## src/rtl/ps2_keycode_rx_if.sv

```systemverilog
// ps2_keycode_rx_if: PS/2 pin inputs and decoded key outputs of ps2_keycode_rx
//   ps2_clk, ps2_dat                 raw asynchronous PS/2 lines (driven by master)
//   keycode, press                   held make code and key-held level
//   rx_valid, rx_byte, frame_err     per-byte pulse, last byte, error pulse
interface ps2_keycode_rx_if;
  logic       ps2_clk;
  logic       ps2_dat;
  logic [7:0] keycode;
  logic       press;
  logic       rx_valid;
  logic [7:0] rx_byte;
  logic       frame_err;
  modport master (output ps2_clk, ps2_dat, input keycode, press, rx_valid, rx_byte, frame_err);
  modport slave  (input ps2_clk, ps2_dat, output keycode, press, rx_valid, rx_byte, frame_err);
endinterface

```

## src/rtl/ps2_keycode_rx.sv

```systemverilog
// ps2_keycode_rx: PS/2 keyboard receiver with make/break/extended decode
//   clk_clk        system clock
//   reset_reset_n  asynchronous active-low reset, released synchronously
//   bus            ps2_keycode_rx_if.slave: ps2_clk/ps2_dat in; keycode, press,
//                  rx_valid, rx_byte, frame_err out
//   PS2_PARITY_CHECK_EN  when defined, a bad odd parity rejects the frame
module ps2_keycode_rx #(
  parameter int FILTER_LEN     = 8,
  parameter int TIMEOUT_CYCLES = 50000
) (
  input  logic           clk_clk,
  input  logic           reset_reset_n,
  ps2_keycode_rx_if.slave bus
);
  localparam int FW = $clog2(FILTER_LEN + 1);
  localparam int TW = $clog2(TIMEOUT_CYCLES + 1);
  typedef enum logic [1:0] {IDLE, RECV, CHECK} state_t;
  logic [1:0]    rst_sync_q;
  logic          rst_n;
  logic [1:0]    sync1_q, sync2_q, filt_q, filt_d;
  logic [FW-1:0] fcnt_q [2];
  logic [FW-1:0] fcnt_d [2];
  logic          clk_prev_q, fall, dat;
  state_t        state_q, state_d;
  logic [3:0]    cnt_q, cnt_d;
  logic [7:0]    sr_q, sr_d;
  logic          par_q, par_d, stop_q, stop_d, ok;
  logic [TW-1:0] tmo_q, tmo_d;
  logic [7:0]    kc_q, kc_d, byte_q, byte_d;
  logic          press_q, press_d, vld_q, vld_d, err_q, err_d, brk_q, brk_d, ext_q, ext_d;
  // Reset asserts asynchronously but every other flop leaves reset on a clock edge.
  always_ff @(posedge clk_clk or negedge reset_reset_n)
    if (!reset_reset_n) rst_sync_q <= '0;
    else rst_sync_q <= {rst_sync_q[0], 1'b1};
  assign rst_n = rst_sync_q[1];
  // Index 0 is ps2_clk, index 1 is ps2_dat.
  always_comb begin
    for (int i = 0; i < 2; i++) begin
      filt_d[i] = filt_q[i];
      fcnt_d[i] = '0;
      if (sync2_q[i] != filt_q[i]) begin
        if (fcnt_q[i] == FW'(FILTER_LEN - 1)) filt_d[i] = sync2_q[i];
        else fcnt_d[i] = fcnt_q[i] + 1'b1;
      end
    end
  end
  assign fall = clk_prev_q & ~filt_q[0];
  assign dat  = filt_q[1];
`ifdef PS2_PARITY_CHECK_EN
  assign ok = stop_q & (^{sr_q, par_q});
`else
  assign ok = stop_q;
`endif
  always_comb begin
    state_d = state_q;
    cnt_d   = cnt_q;
    sr_d    = sr_q;
    par_d   = par_q;
    stop_d  = stop_q;
    tmo_d   = tmo_q;
    kc_d    = kc_q;
    press_d = press_q;
    byte_d  = byte_q;
    brk_d   = brk_q;
    ext_d   = ext_q;
    vld_d   = 1'b0;
    err_d   = 1'b0;
    case (state_q)
      IDLE: begin
        tmo_d = '0;
        if (fall && !dat) begin
          state_d = RECV;
          cnt_d   = '0;
        end
      end
      RECV: begin
        if (fall) begin
          tmo_d = '0;
          cnt_d = cnt_q + 4'd1;
          if (cnt_q < 4'd8) sr_d = {dat, sr_q[7:1]};
          else if (cnt_q == 4'd8) par_d = dat;
          else begin
            stop_d  = dat;
            state_d = CHECK;
          end
        end else if (tmo_q == TW'(TIMEOUT_CYCLES - 1)) begin
          state_d = IDLE;
          err_d   = 1'b1;
          tmo_d   = '0;
        end else tmo_d = tmo_q + 1'b1;
      end
      CHECK: begin
        state_d = IDLE;
        if (!ok) err_d = 1'b1;
        else begin
          vld_d  = 1'b1;
          byte_d = sr_q;
          if (sr_q == 8'hE0) ext_d = 1'b1;
          else if (sr_q == 8'hF0) brk_d = 1'b1;
          else if (brk_q) begin
            // Only the release of the tracked key drops press.
            if (sr_q == kc_q) press_d = 1'b0;
            brk_d = 1'b0;
            ext_d = 1'b0;
          end else begin
            kc_d    = sr_q;
            press_d = 1'b1;
            ext_d   = 1'b0;
          end
        end
      end
      default: state_d = IDLE;
    endcase
  end
  always_ff @(posedge clk_clk or negedge rst_n)
    if (!rst_n) begin
      sync1_q    <= 2'b11;
      sync2_q    <= 2'b11;
      filt_q     <= 2'b11;
      fcnt_q[0]  <= '0;
      fcnt_q[1]  <= '0;
      clk_prev_q <= 1'b1;
      state_q    <= IDLE;
      cnt_q      <= '0;
      sr_q       <= '0;
      par_q      <= 1'b0;
      stop_q     <= 1'b0;
      tmo_q      <= '0;
      kc_q       <= '0;
      press_q    <= 1'b0;
      byte_q     <= '0;
      vld_q      <= 1'b0;
      err_q      <= 1'b0;
      brk_q      <= 1'b0;
      ext_q      <= 1'b0;
    end else begin
      sync1_q    <= {bus.ps2_dat, bus.ps2_clk};
      sync2_q    <= sync1_q;
      filt_q     <= filt_d;
      fcnt_q[0]  <= fcnt_d[0];
      fcnt_q[1]  <= fcnt_d[1];
      clk_prev_q <= filt_q[0];
      state_q    <= state_d;
      cnt_q      <= cnt_d;
      sr_q       <= sr_d;
      par_q      <= par_d;
      stop_q     <= stop_d;
      tmo_q      <= tmo_d;
      kc_q       <= kc_d;
      press_q    <= press_d;
      byte_q     <= byte_d;
      vld_q      <= vld_d;
      err_q      <= err_d;
      brk_q      <= brk_d;
      ext_q      <= ext_d;
    end
  assign bus.keycode   = kc_q;
  assign bus.press     = press_q;
  assign bus.rx_valid  = vld_q;
  assign bus.rx_byte   = byte_q;
  assign bus.frame_err = err_q;
endmodule
```

## src/flat_wrapper.sv

```systemverilog
// flat-port wrapper written by rule: the top's interface ports become plain ports
module ps2_keycode_rx_flat 
#(
  parameter int FILTER_LEN     = 8,
  parameter int TIMEOUT_CYCLES = 50000
)
  (clk_clk, reset_reset_n, bus_ps2_clk, bus_ps2_dat, bus_keycode, bus_press, bus_rx_valid, bus_rx_byte, bus_frame_err);
  ps2_keycode_rx_if bus_i ();
  input  logic clk_clk;
  input  logic reset_reset_n;
  input wire logic [$bits(bus_i.ps2_clk)-1:0] bus_ps2_clk;
  input wire logic [$bits(bus_i.ps2_dat)-1:0] bus_ps2_dat;
  output wire logic [$bits(bus_i.keycode)-1:0] bus_keycode;
  output wire logic [$bits(bus_i.press)-1:0] bus_press;
  output wire logic [$bits(bus_i.rx_valid)-1:0] bus_rx_valid;
  output wire logic [$bits(bus_i.rx_byte)-1:0] bus_rx_byte;
  output wire logic [$bits(bus_i.frame_err)-1:0] bus_frame_err;
  assign bus_i.ps2_clk = bus_ps2_clk;
  assign bus_i.ps2_dat = bus_ps2_dat;
  assign bus_keycode = bus_i.keycode;
  assign bus_press = bus_i.press;
  assign bus_rx_valid = bus_i.rx_valid;
  assign bus_rx_byte = bus_i.rx_byte;
  assign bus_frame_err = bus_i.frame_err;
  ps2_keycode_rx #(.FILTER_LEN(FILTER_LEN), .TIMEOUT_CYCLES(TIMEOUT_CYCLES)) u_core (.clk_clk(clk_clk), .reset_reset_n(reset_reset_n), .bus(bus_i));
endmodule
```

## config.mk

```make
export PLATFORM = ihp-sg13g2
export DESIGN_NAME = ps2_keycode_rx_flat
export DESIGN_NICKNAME = d
export VERILOG_FILES = /design/src/rtl/ps2_keycode_rx_if.sv /design/src/rtl/ps2_keycode_rx.sv /design/src/flat_wrapper.sv
export SDC_FILE = /design/constraint.sdc
export NUM_CORES = 1
export LEC_CHECK = 0
export BUFFER_PORTS_ARGS = -buffer_cell sg13g2_buf_2
export CAP_MARGIN = 10
export CORE_MARGIN = 17
export CORE_UTILIZATION = 58
export DETAILED_ROUTE_END_ITERATION = 16
export GPL_ROUTABILITY_DRIVEN = 0
export PLACE_DENSITY = 0.85
export SLEW_MARGIN = 20
export SYNTH_ARGS = -nofsm -noshare
export SYNTH_HDL_FRONTEND = slang
export SYNTH_SLANG_ARGS = --single-unit
```

## constraint.sdc

```tcl
create_clock -name clk_clk -period 2.05 [get_ports clk_clk]
set_clock_uncertainty 0.05 [all_clocks]
set_input_delay 0.41 -clock clk_clk [delete_from_list [all_inputs] [get_ports clk_clk]]
set_output_delay 0.41 -clock clk_clk [all_outputs]
set_load 0.01 [all_outputs]
```

==> results.json, run 1 <==
{
  "ys_ff_latch": 68,
  "rsz0062_at_grt": "no",
  "hpwl_mm": 5.27,
  "postCtsSetupBuffers": 0,
  "synth_simple_gate_area_share_pct": 15.5,
  "finalInstanceArea_um2": 6100,
  "irDropWorstVdd_mv": 3.70,
  "finalSetupViolCount": 0,
  "numPortBuffers": 22,
  "viasPerCell": 6.12,
  "n_antenna_cell": 0,
  "syn_inst": 254,
  "num_vias": 1922,
  "synth.area.mux_share_pct": 8.69,
  "drive_gt1_share_pct": 16.2,
  "arrival_ns": 1.51,
  "pin_count": 23,
  "grt_pass1_vias": 2024,
  "rows": 25,
  "synth.avg_cell_area_um2": 21.4,
  "final-hold-violation-count": 0,
  "grt_pass1_wl_mm": 12.3,
  "syn_to_final_growth_pct": 12.4,
  "fmax_ghz": 0.743,
  "drv_slew": 0,
  "status": "finished with violations",
  "core_area_um2": 9120,
  "dpl_cell_area_um2": 5650,
  "clk_latency_ns": 0.33,
  "netlist_area_um2": 5430,
  "initial_core_util_pct": 59.6,
  "synth_cell_types": 31,
  "most-common-layout-cells": "dfrbpq_1, mux2_1, nor2_1",
  "ys.flop_type": "dfrbpq_1",
  "dieArea_um2": 17100,
  "cts_resized": 0,
  "grt_max_degree": 17,
  "synth_compound_area_share_pct": 4.64,
  "hp-class": "input pin to flop",
  "cts_buffer_depth": 2,
  "synth_comb_area_leader": "simple AND/OR/NAND/NOR gates",
  "drt_first_iter_violations": 93,
  "first_pass_iters": 4,
  "fp.dieW_um": 131,
  "syn_nets": 258,
  "hold-worst-slack_ns": 0.137,
  "cts_sinks": 68,
  "startpoint_type": "flop",
  "leakage_nw": 229,
  "tightest_slew_ns": 0.284,
  "wl_per_cell_um": 23.5,
  "htreeDepth": 4,
  "critical_path_class": "flop to flop",
  "setup_tns_ns": 0,
  "cts.clk_slew.worst_paths_ns": 0.03,
  "fin_crit_sh_pct": 65.6,
  "synthXorXnorAreaFrac_pct": 6.68,
  "yosysSeqAreaShare_pct": 61.3,
  "fin_crit_ns": 1.35,
  "slew_headroom_pct": 88.7,
  "drv_fanout": 1,
  "cts_tree": "built",
  "drv_cap": 0,
  "power_density_nw_per_um2": 508,
  "clockRootBuffer": "buf_4",
  "path_max_fanout": 7,
  "violations": "max-fanout violations",
  "ant_nets": 0,
  "grtUsageTotal_pct": 6.31,
  "layout_commonest_cell": "dfrbpq_1",
  "antenna_found_initial": 0,
  "nNetsFinal": 308,
  "crit_required_ns": 2.21,
  "ys_warn_count": 1,
  "crit_path_end_kind": "flop",
  "drc": 0,
  "grt_overflow_total": 0,
  "die_h_um": 131,
  "cts_buffers": 17,
  "n_tap_cell": 0,
  "routed_wirelength_mm": 7.39,
  "cts_hold_buffers": 0
}
## registers in the layout, summed over array words and instances, names as in the netlist
name	flops
u_core.tmo_q	16
u_core.bus.keycode	8
u_core.bus.rx_byte	8
u_core.fcnt_q	8
u_core.sr_q	8
u_core.cnt_q	4
u_core.filt_q	2
u_core.rst_sync_q	2
u_core.state_q	2
u_core.sync1_q	2
u_core.sync2_q	2
u_core.brk_q	1
u_core.bus.frame_err	1
u_core.bus.press	1
u_core.bus.rx_valid	1
u_core.clk_prev_q	1
u_core.ok	1
## cell families after synthesis
kind of cell              after synthesis
other                                   1
buffers and inverters                  18
AOI/OAI and AO/OA                      24
xor gates and xnor gates               25
and+or+nand+nor                        92
muxes                                  26
DFF                                    68
## stage by stage
| stage | instances | total power [mW] | utilization [%] | setup slack (ns) |
|---|---|---|---|---|
| 2_1_floorplan | 254 | 2.11 | - | 0.498 |
| 3_3_place_gp | 285 | 2.14 | 61.9 | 0.750 |
| 3_5_place_dp | 285 | 2.15 | 61.9 | 0.739 |
| 4_1_cts | 314 | 3.12 | 66.9 | 0.715 |
| 5_1_grt | 314 | 3.21 | 66.9 | 0.596 |
| 6_report | 314 | 3.10 | 66.9 | 0.705 |
## final timing paths
kind / startpoint / to / slack [ns] / depth (start not counted)
setup / recovery: u_core.state_q[1]$_DFFE_PN0P_ / u_core.tmo_q[4]$_DFFE_PN0P_ / 0.70 / 6
hold / removal: bus_ps2_dat / u_core.sync1_q[1]$_DFF_PN1_ / 0.14 / 2
setup reg to reg: u_core.state_q[1]$_DFFE_PN0P_ / u_core.tmo_q[4]$_DFFE_PN0P_ / 0.70 / 6
hold reg to reg: u_core.sync1_q[0]$_DFF_PN1_ / u_core.sync2_q[0]$_DFF_PN1_ / 0.14 / 0
max in group asynchronous: u_core.rst_sync_q[1]$_DFF_PN0_ / u_core.tmo_q[13]$_DFFE_PN0P_ / 1.04 / 2
min in group asynchronous: reset_reset_n / u_core.rst_sync_q[1]$_DFF_PN0_ / 0.20 / 1
## per-layer routing
metal | vias up | track usage (%) | wire length [um]
Metal4 | 0 | 0 | 115
Metal2 | 873 | 15.9 | 4060
Metal3 | 20 | 10.1 | 3220
Metal1 | 1029 | - | -
Metal5 | - | 0 | 0
## critical path, stage by stage (launching register included)
cell	delay (ns)
dfrbpq_1	0.22
buf_1	0.13
inv_1	0.09
nand3_1	0.27
a21o_1	0.23
nor4_1	0.13
a21o_1	0.11
## synth_stat cells (2+ instances only)
master | number | area (um2)
a21oi_1 | 3 | 27.2
a21o_1 | 8 | 102
nand4_1 | 2 | 21.8
buf_8 | 3 | 70.8
nand3b_1 | 2 | 25.4
nor3_1 | 4 | 36.3
xor2_1 | 18 | 261
nand3_1 | 14 | 127
nor2_1 | 25 | 181
o21ai_1 | 10 | 90.7
nor4_2 | 2 | 43.5
inv_1 | 12 | 65.3
nand2b_1 | 6 | 54.4
dfrbpq_1 | 68 | 3330
nand2_1 | 18 | 131
nor2b_2 | 2 | 25.4
nor4_1 | 7 | 76.2
nor2_2 | 3 | 32.7
mux2_1 | 26 | 472
buf_1 | 2 | 14.5
xnor2_1 | 7 | 102
a22oi_1 | 3 | 32.5
## where the power goes
part | switching, mW | internal, mW
Combinational | 0.0994 | 0.0702
Clock | 0.364 | 0.604
Sequential | 0.0505 | 1.91
Total | 0.513 | 2.59
## final cells by class
class / instances / area, um2
sequential: 68 / 3330
fill: 405 / 3010
multi-input combinational: 167 / 1930
clock buffer: 17 / 392
timing repair buffer: 36 / 301
inverter: 13 / 76.2
clock inverter: 12 / 65.3
tie: 1 / 7.26
Power figures use the tool's default switching activity.
==> run 2: changes to the inputs <==
--- a/config.mk
+++ b/config.mk
@@ -5,13 +5,14 @@
 export SDC_FILE = /design/constraint.sdc
 export NUM_CORES = 1
 export LEC_CHECK = 0
+export ABC_AREA = 1
 export BUFFER_PORTS_ARGS = -buffer_cell sg13g2_buf_2
 export CAP_MARGIN = 10
 export CORE_MARGIN = 17
-export CORE_UTILIZATION = 58
+export CORE_UTILIZATION = 53
 export DETAILED_ROUTE_END_ITERATION = 16
 export GPL_ROUTABILITY_DRIVEN = 0
-export PLACE_DENSITY = 0.85
+export PLACE_DENSITY = 0.82
 export SLEW_MARGIN = 20
 export SYNTH_ARGS = -nofsm -noshare
 export SYNTH_HDL_FRONTEND = slang
==> constraint.sdc (replaced) <==
create_clock -name clk_clk -period 1.2 [get_ports clk_clk]
set_clock_uncertainty 0.05 [all_clocks]
set_input_delay 0.24 -clock clk_clk [delete_from_list [all_inputs] [get_ports clk_clk]]
set_output_delay 0.24 -clock clk_clk [all_outputs]
set_load 0.01 [all_outputs]
==> run 2 against run 1 <==
The flow still finishes with violations (max-fanout violations). Count of clock-buffer cells in the layout did not move. Critical path depth is 1 higher. Sequential share of layout area down 2.9 points. Sequential power up 72%. Combinational power is 140% higher. Worst setup slack worse by 0.63 ns. Core utilization down 1.4 points. Global-route usage rose by 0.29 points. Synthesized cell count grew 23%. Clock power grew 71%. Area after synthesis is 0.63% lower. Highest routed layer unchanged.
==> results.json, run 2 <==
{
  "status": "finished with violations",
  "violations": "max-fanout violations",
  "finalInstanceArea_um2": 6460,
  "yosysSeqAreaShare_pct": 61.7,
  "synthTopCellsByCount": "dfrbpq_1, inv_1, nor2_1",
  "wl_per_cell_um": 20.6,
  "nNetsFinal": 398,
  "synth.most_common_cell": "dfrbpq_1",
  "dp.cells": 365,
  "hp-class": "flop to flop",
  "numPortBuffers": 22,
  "arrival_ns": 1.26,
  "hpwl_mm": 6.02,
  "core_area_um2": 9860,
  "tightest_slew_ns": 0.228,
  "synth_cell_types": 26,
  "critical_path_class": "flop to flop",
  "crit_required_ns": 1.34,
  "n_antenna_cell": 0,
  "multi_input_area_um2": 1760,
  "ys_ff_latch": 68,
  "n_tap_cell": 0,
  "synth_area_leaders": "dfrbpq_1, nor2_1, inv_1",
  "post-place-ws_ns": -0.00340,
  "metal4_length_um": 271,
  "grt_pass1_wl_mm": 13.5,
  "synth.avg_cell_area_um2": 17.3,
  "yosysTopAreaCellShare_pct": 61.7,
  "crit_path_end_kind": "flop",
  "num_vias": 2351,
  "power_density_nw_per_um2": 844,
  "dieArea_um2": 18200,
  "wl_metal3_mm": 3.25,
  "final-hold-violation-count": 0,
  "nFillCells": 457,
  "drive_gt1_share_pct": 18.3,
  "irDropWorstVdd_mv": 16.8,
  "drv_slew": 0,
  "routed_wirelength_mm": 8.33,
  "cts_sinks": 68,
  "setup_tns_ns": 0,
  "cts_buffers": 17,
  "antenna_found_initial": 0,
  "grt_overflow_total": 0,
  "critPathTopFamily": "simple AND/OR/NAND/NOR gates",
  "top_layer": "Metal4",
  "dpl_cell_area_um2": 5820,
  "drv_fanout": 1,
  "largest_register_ffs": 16,
  "grt_pass1_vias": 2312,
  "drt_first_iter_violations": 226,
  "fmax_ghz": 0.891,
  "initial_core_util_pct": 54.7,
  "layout_commonest_cell": "dfrbpq_1",
  "syn_nets": 316,
  "fp.dieW_um": 135,
  "drc": 0,
  "clk_latency_ns": 0.33,
  "netlist_area_um2": 5400,
  "htreeDepth": 4,
  "die_h_um": 135,
  "ys.flop_type": "dfrbpq_1",
  "drv_cap": 0,
  "grtUsageTotal_pct": 6.60,
  "finalSetupViolCount": 0,
  "rows": 26,
  "max_stage_delay_ns": 0.20,
  "grt_max_degree": 17,
  "ant_nets": 0,
  "fin_crit_sh_pct": 93.6,
  "wl_metal2_mm": 4.81,
  "first_pass_iters": 4,
  "leakage_nw": 254,
  "slew_headroom_pct": 90.9,
  "startpoint_type": "flop",
  "path_max_fanout": 4,
  "yosys.area.top_type": "dfrbpq_1",
  "viasPerCell": 5.82,
  "fin_crit_ns": 1.12,
  "ff_latch_area_um2": 3340,
  "instances_no_fill": 404,
  "largest-register": "u_core.tmo_q",
  "cts.clk_slew.worst_paths_ns": 0.03,
  "crit_slowest_cell": "dfrbpq_1",
  "syn_inst": 312,
  "cp_cell_sequence": "nand2_2, nor2_2, buf_1, nand2_1, nor4_2, a21oi_1, nor3_1",
  "pin_count": 23,
  "clockRootBuffer": "buf_4",
  "cts_buffer_depth": 2,
  "final.setup.worst_slack_ns": 0.0771,
  "cts_tree": "built",
  "worst-path-buf-inv": 1,
  "hold-worst-slack_ns": 0.143,
  "ys_warn_count": 1,
  "most-common-layout-cells": "dfrbpq_1, inv_1, nor2_1",
  "syn_to_final_growth_pct": 19.7
}
-- run 2: path summary, 6_finish.rpt --
kind                                                 from                                 to  slack (ns)  cells past startpoint
min in group asynchronous  u_core.rst_sync_q[1]$_DFF_PN0_  u_core.bus.keycode[3]$_DFFE_PN0P_        0.31                      0
hold / removal                u_core.sync1_q[1]$_DFF_PN1_        u_core.sync2_q[1]$_DFF_PN1_        0.14                      0
setup / recovery              u_core.tmo_q[0]$_DFFE_PN0P_       u_core.tmo_q[14]$_DFFE_PN0P_        0.08                      7
hold reg to reg               u_core.sync1_q[1]$_DFF_PN1_        u_core.sync2_q[1]$_DFF_PN1_        0.14                      0
setup reg to reg              u_core.tmo_q[0]$_DFFE_PN0P_       u_core.tmo_q[14]$_DFFE_PN0P_        0.08                      7
max in group asynchronous  u_core.rst_sync_q[1]$_DFF_PN0_  u_core.bus.rx_byte[5]$_DFFE_PN0P_        0.40                      2
-- run 2: what timing repair did --
item                       4_1_cts  5_1_grt
pin swaps                        0        7
setup buffers                    0        7
resized for setup                1       19
hold endpoints to repair         2        2
hold buffers                     2        1
setup endpoints to repair        2       22
-- run 2: per-layer routing --
layer / track usage [%] / vias to the layer above
Metal1: - / 1243
Metal2: 17.9 / 1059
Metal3: 9.53 / 49
Metal4: 0 / 0
Metal5: 0 / -
-- run 2: cells by family (layout without fill, tap and decap cells) --
family / Yosys count / count (layout) / synth area share (%)
DFF: 68 / 68 / 61.7
AOI/OAI and AO/OA: 53 / 53 / 9.28
and+or+nand+nor: 123 / 123 / 19.1
other: 1 / 1 / 0.135
muxes: 2 / 2 / 0.673
xor gates and xnor gates: 9 / 9 / 2.42
buffers and inverters: 56 / 148 / 6.69
-- run 2: power by group --
part / internal [mW] / total [mW] / switching (mW)
logic: 0.158 / 0.409 / 0.251
registers: 3.31 / 3.38 / 0.0771
clock network: 1.03 / 1.66 / 0.628
total: 4.50 / 5.45 / 0.956
-- run 2: cell type report --
| class | instances | share of cell area (%) |
|---|---|---|
| flip-flops and latches | 68 | 51.7 |
| repair buffers | 67 | 9.24 |
| inverters | 52 | 4.63 |
| clock inverters | 12 | 1.01 |
| clock buffers | 17 | 6.07 |
| tie cells | 1 | 0.112 |
| multi-input cells | 187 | 27.2 |
-- run 2: stage by stage --
stage / utilization, % / total power [mW]
detailed placement: 59.1 / 3.80
global placement: 59.1 / 3.77
global route: 65.5 / 5.66
finish: 65.5 / 5.45
CTS: 64.1 / 5.46
floorplan: - / 3.66
==> run 3: changes to the inputs <==
--- a/config.mk
+++ b/config.mk
@@ -12,8 +12,10 @@
 export CORE_UTILIZATION = 53
 export DETAILED_ROUTE_END_ITERATION = 16
 export GPL_ROUTABILITY_DRIVEN = 0
+export GPL_TIMING_DRIVEN = 0
 export PLACE_DENSITY = 0.82
-export SLEW_MARGIN = 20
+export SETUP_SLACK_MARGIN = 0.2
+export SLEW_MARGIN = 25
 export SYNTH_ARGS = -nofsm -noshare
 export SYNTH_HDL_FRONTEND = slang
 export SYNTH_SLANG_ARGS = --single-unit
==> run 3 against run 2 <==
The flow finishes with violations (max-fanout violations, negative setup slack). Count of clock-buffer cells in the layout is 3 higher. Clock power is 5% higher. Worst hold slack worse by 0.11 ns. Register-to-register slack worse by 0.38 ns. Sequential cell count stayed put. Routed wire length is 65% higher. Combinational power is 62% higher. Global-route usage is 2.8 points higher. Critical path depth is 5 higher. Final cell count is 13% higher. Via count is 28% higher. Largest power group unchanged. Highest routed layer is now Metal5.
==> results.json, run 3 (synthesized netlist as in run 2, its figures left out) <==
{
  "status": "finished with violations",
  "violations": "max-fanout violations, negative setup slack",
  "drc": 0,
  "n_antenna_cell": 0,
  "slew_headroom_pct": 89.8,
  "reg2reg_from": "u_core.state_q[1]$_DFFE_PN0P_",
  "core_area_um2": 9860,
  "cp_cell_sequence": "buf_8, buf_16, inv_8, buf_16, buf_2, buf_16, buf_16, nand4_1, nor3_2, nand3_1, nand2b_1, nor2b_2",
  "antenna_found_initial": 0,
  "r2r_cells": 12,
  "largest-register": "u_core.tmo_q",
  "pin_count": 23,
  "p_comb_share_pct": 11.4,
  "ant_nets": 0,
  "n_tap_cell": 0,
  "path_max_fanout": 3,
  "startpoint_type": "flop",
  "intPower_mw": 4.65,
  "cts.clk_slew.worst_paths_ns": 0.04,
  "final.setup.worst_slack_ns": -0.305,
  "regToRegSetupSlack_ns": -0.31,
  "max_stage_delay_ns": 0.18,
  "p_switching_mw": 1.16,
  "grt_max_degree": 17,
  "hpwl_mm": 6.38,
  "grt_pass1_wl_mm": 18.6,
  "fmax_ghz": 0.664,
  "cts_buffer_depth": 2,
  "clockPowerShare_pct": 29.9,
  "layout_commonest_cell": "dfrbpq_1",
  "first_pass_iters": 5,
  "rsz0062_at_grt": "yes",
  "htreeDepth": 4,
  "tightest_slew_ns": 0.256,
  "hold-worst-slack_ns": 0.0305,
  "irDropWorstVdd_mv": 9.11,
  "largest_register_ffs": 16,
  "instances_no_fill": 458,
  "wl_metal3_mm": 4.87,
  "drt_first_iter_violations": 372,
  "fin_crit_sh_pct": 125,
  "cts_buffers": 17,
  "r2r_end": "u_core.tmo_q[15]$_DFFE_PN0P_",
  "critical_path_class": "flop to flop",
  "viasPerCell": 6.56,
  "seq_power_share_pct": 58.7,
  "die_h_um": 135,
  "crit_slowest_cell": "dfrbpq_1",
  "leakage_nw": 216,
  "syn_to_final_growth_pct": 43.0,
  "initial_core_util_pct": 54.7,
  "switching_share_pct": 20.0,
  "wl_metal2_mm": 7.03,
  "clk_latency_ns": 0.34,
  "path_common_cell": "buf_16",
  "numPortBuffers": 22,
  "drv_cap": 0,
  "clockRootBuffer": "buf_4",
  "arrival_ns": 1.66,
  "dieArea_um2": 18200,
  "hp-class": "input pin to asynchronous set/reset pin",
  "drv_slew": 0,
  "metal4_length_mm": 1.80,
  "crit_path_end_kind": "flop",
  "cts_tree": "built",
  "cts_sinks": 68,
  "most-common-layout-cells": "dfrbpq_1, inv_1, buf_1",
  "grt_pass1_vias": 2712,
  "wl_per_cell_um": 29.9,
  "grt_overflow_total": 0,
  "drv_fanout": 1,
  "top_layer": "Metal5",
  "dp.cells": 350,
  "fin_crit_ns": 1.51,
  "routed_wirelength_mm": 13.7,
  "rows": 26,
  "grtUsageTotal_pct": 9.39,
  "nNetsFinal": 449,
  "num_vias": 3003,
  "crit_required_ns": 1.36,
  "final-hold-violation-count": 0,
  "fp.dieW_um": 135,
  "power_density_nw_per_um2": 753,
  "drive_gt1_share_pct": 36.5,
  "finalSetupViolCount": 48
}
[run 3: cell types whose count changed in the layout (fill, tap and decap cells not counted), sizes merged]
cell | before | now
dlygate4sd3 | 3 | 2
buf | 81 | 136
[run 3: final cells by class]
cell class / count / area (um2)
clock buffer: 20 / 414
buffer: 4 / 116
clock inverter: 12 / 65.3
tie: 1 / 7.26
fill: 309 / 2140
inverter: 52 / 310
timing repair buffer: 114 / 1450
sequential: 68 / 3330
multi-input combinational: 187 / 2020
[run 3: routing by layer]
layer,global-route usage [%],up-vias
Metal2,26.1,1388
Metal1,-,1349
Metal5,0,-
Metal3,11.9,264
Metal4,1.43,2
[run 3: worst max-delay path by stage]
stage | startpoint | to | slack [ns] | cells after the start
finish | u_core.state_q[1]$_DFFE_PN0P_ | u_core.tmo_q[15]$_DFFE_PN0P_ | -0.31 | 12
global route | u_core.state_q[1]$_DFFE_PN0P_ | u_core.tmo_q[15]$_DFFE_PN0P_ | -0.37 | 12
CTS | u_core.state_q[1]$_DFFE_PN0P_ | u_core.bus.rx_byte[0]$_DFFE_PN0P_ | -0.17 | 16
detailed placement | u_core.state_q[1]$_DFFE_PN0P_ | u_core.bus.keycode[1]$_DFFE_PN0P_ | -0.83 | 11
global placement | u_core.state_q[1]$_DFFE_PN0P_ | u_core.bus.keycode[6]$_DFFE_PN0P_ | -0.19 | 8
floorplan | u_core.state_q[1]$_DFFE_PN0P_ | u_core.bus.keycode[6]$_DFFE_PN0P_ | 0.07 | 8
[run 3: critical path: cells and delay by family, from the launching register on]
family / cells / cell delay [ns]
AND/OR/NAND/NOR: 5 / 0.65
buffers and inverters: 7 / 0.47
flip-flops: 1 / 0.18
[run 3: per-stage QoR]
stage	setup WS, ns	TNS (ns)	power [mW]	area, um2	utilization [%]
finish	-0.305	-7.22	5.81	7720	78.3
global placement	-0.185	-1.53	3.75	5640	57.2
floorplan	0.0748	0	3.68	5440	-
CTS	-0.172	-2.69	5.63	7180	72.8
global route	-0.372	-10.58	6.00	7720	78.3
detailed placement	-0.828	-15.14	3.80	5750	58.3
[run 3: what timing repair did]
item                                   in CTS  in global routing
endpoints found under the hold margin       2                  0
setup endpoints to repair                  75                 75
gates cloned                                0                  0
hold buffers                                2                  0
setup buffers                              54                 20
pin swaps                                  13                 17
gates resized for setup                    73                 75
[run 3: power groups by stage]
stage	registers, mW	clock network (mW)	logic [mW]
final	3.41	1.74	0.664
after global routing	3.42	1.87	0.717
after CTS	3.40	1.72	0.515
after detailed placement	3.43	0	0.374
after global placement	3.44	0	0.311
after floorplan	3.42	0	0.266
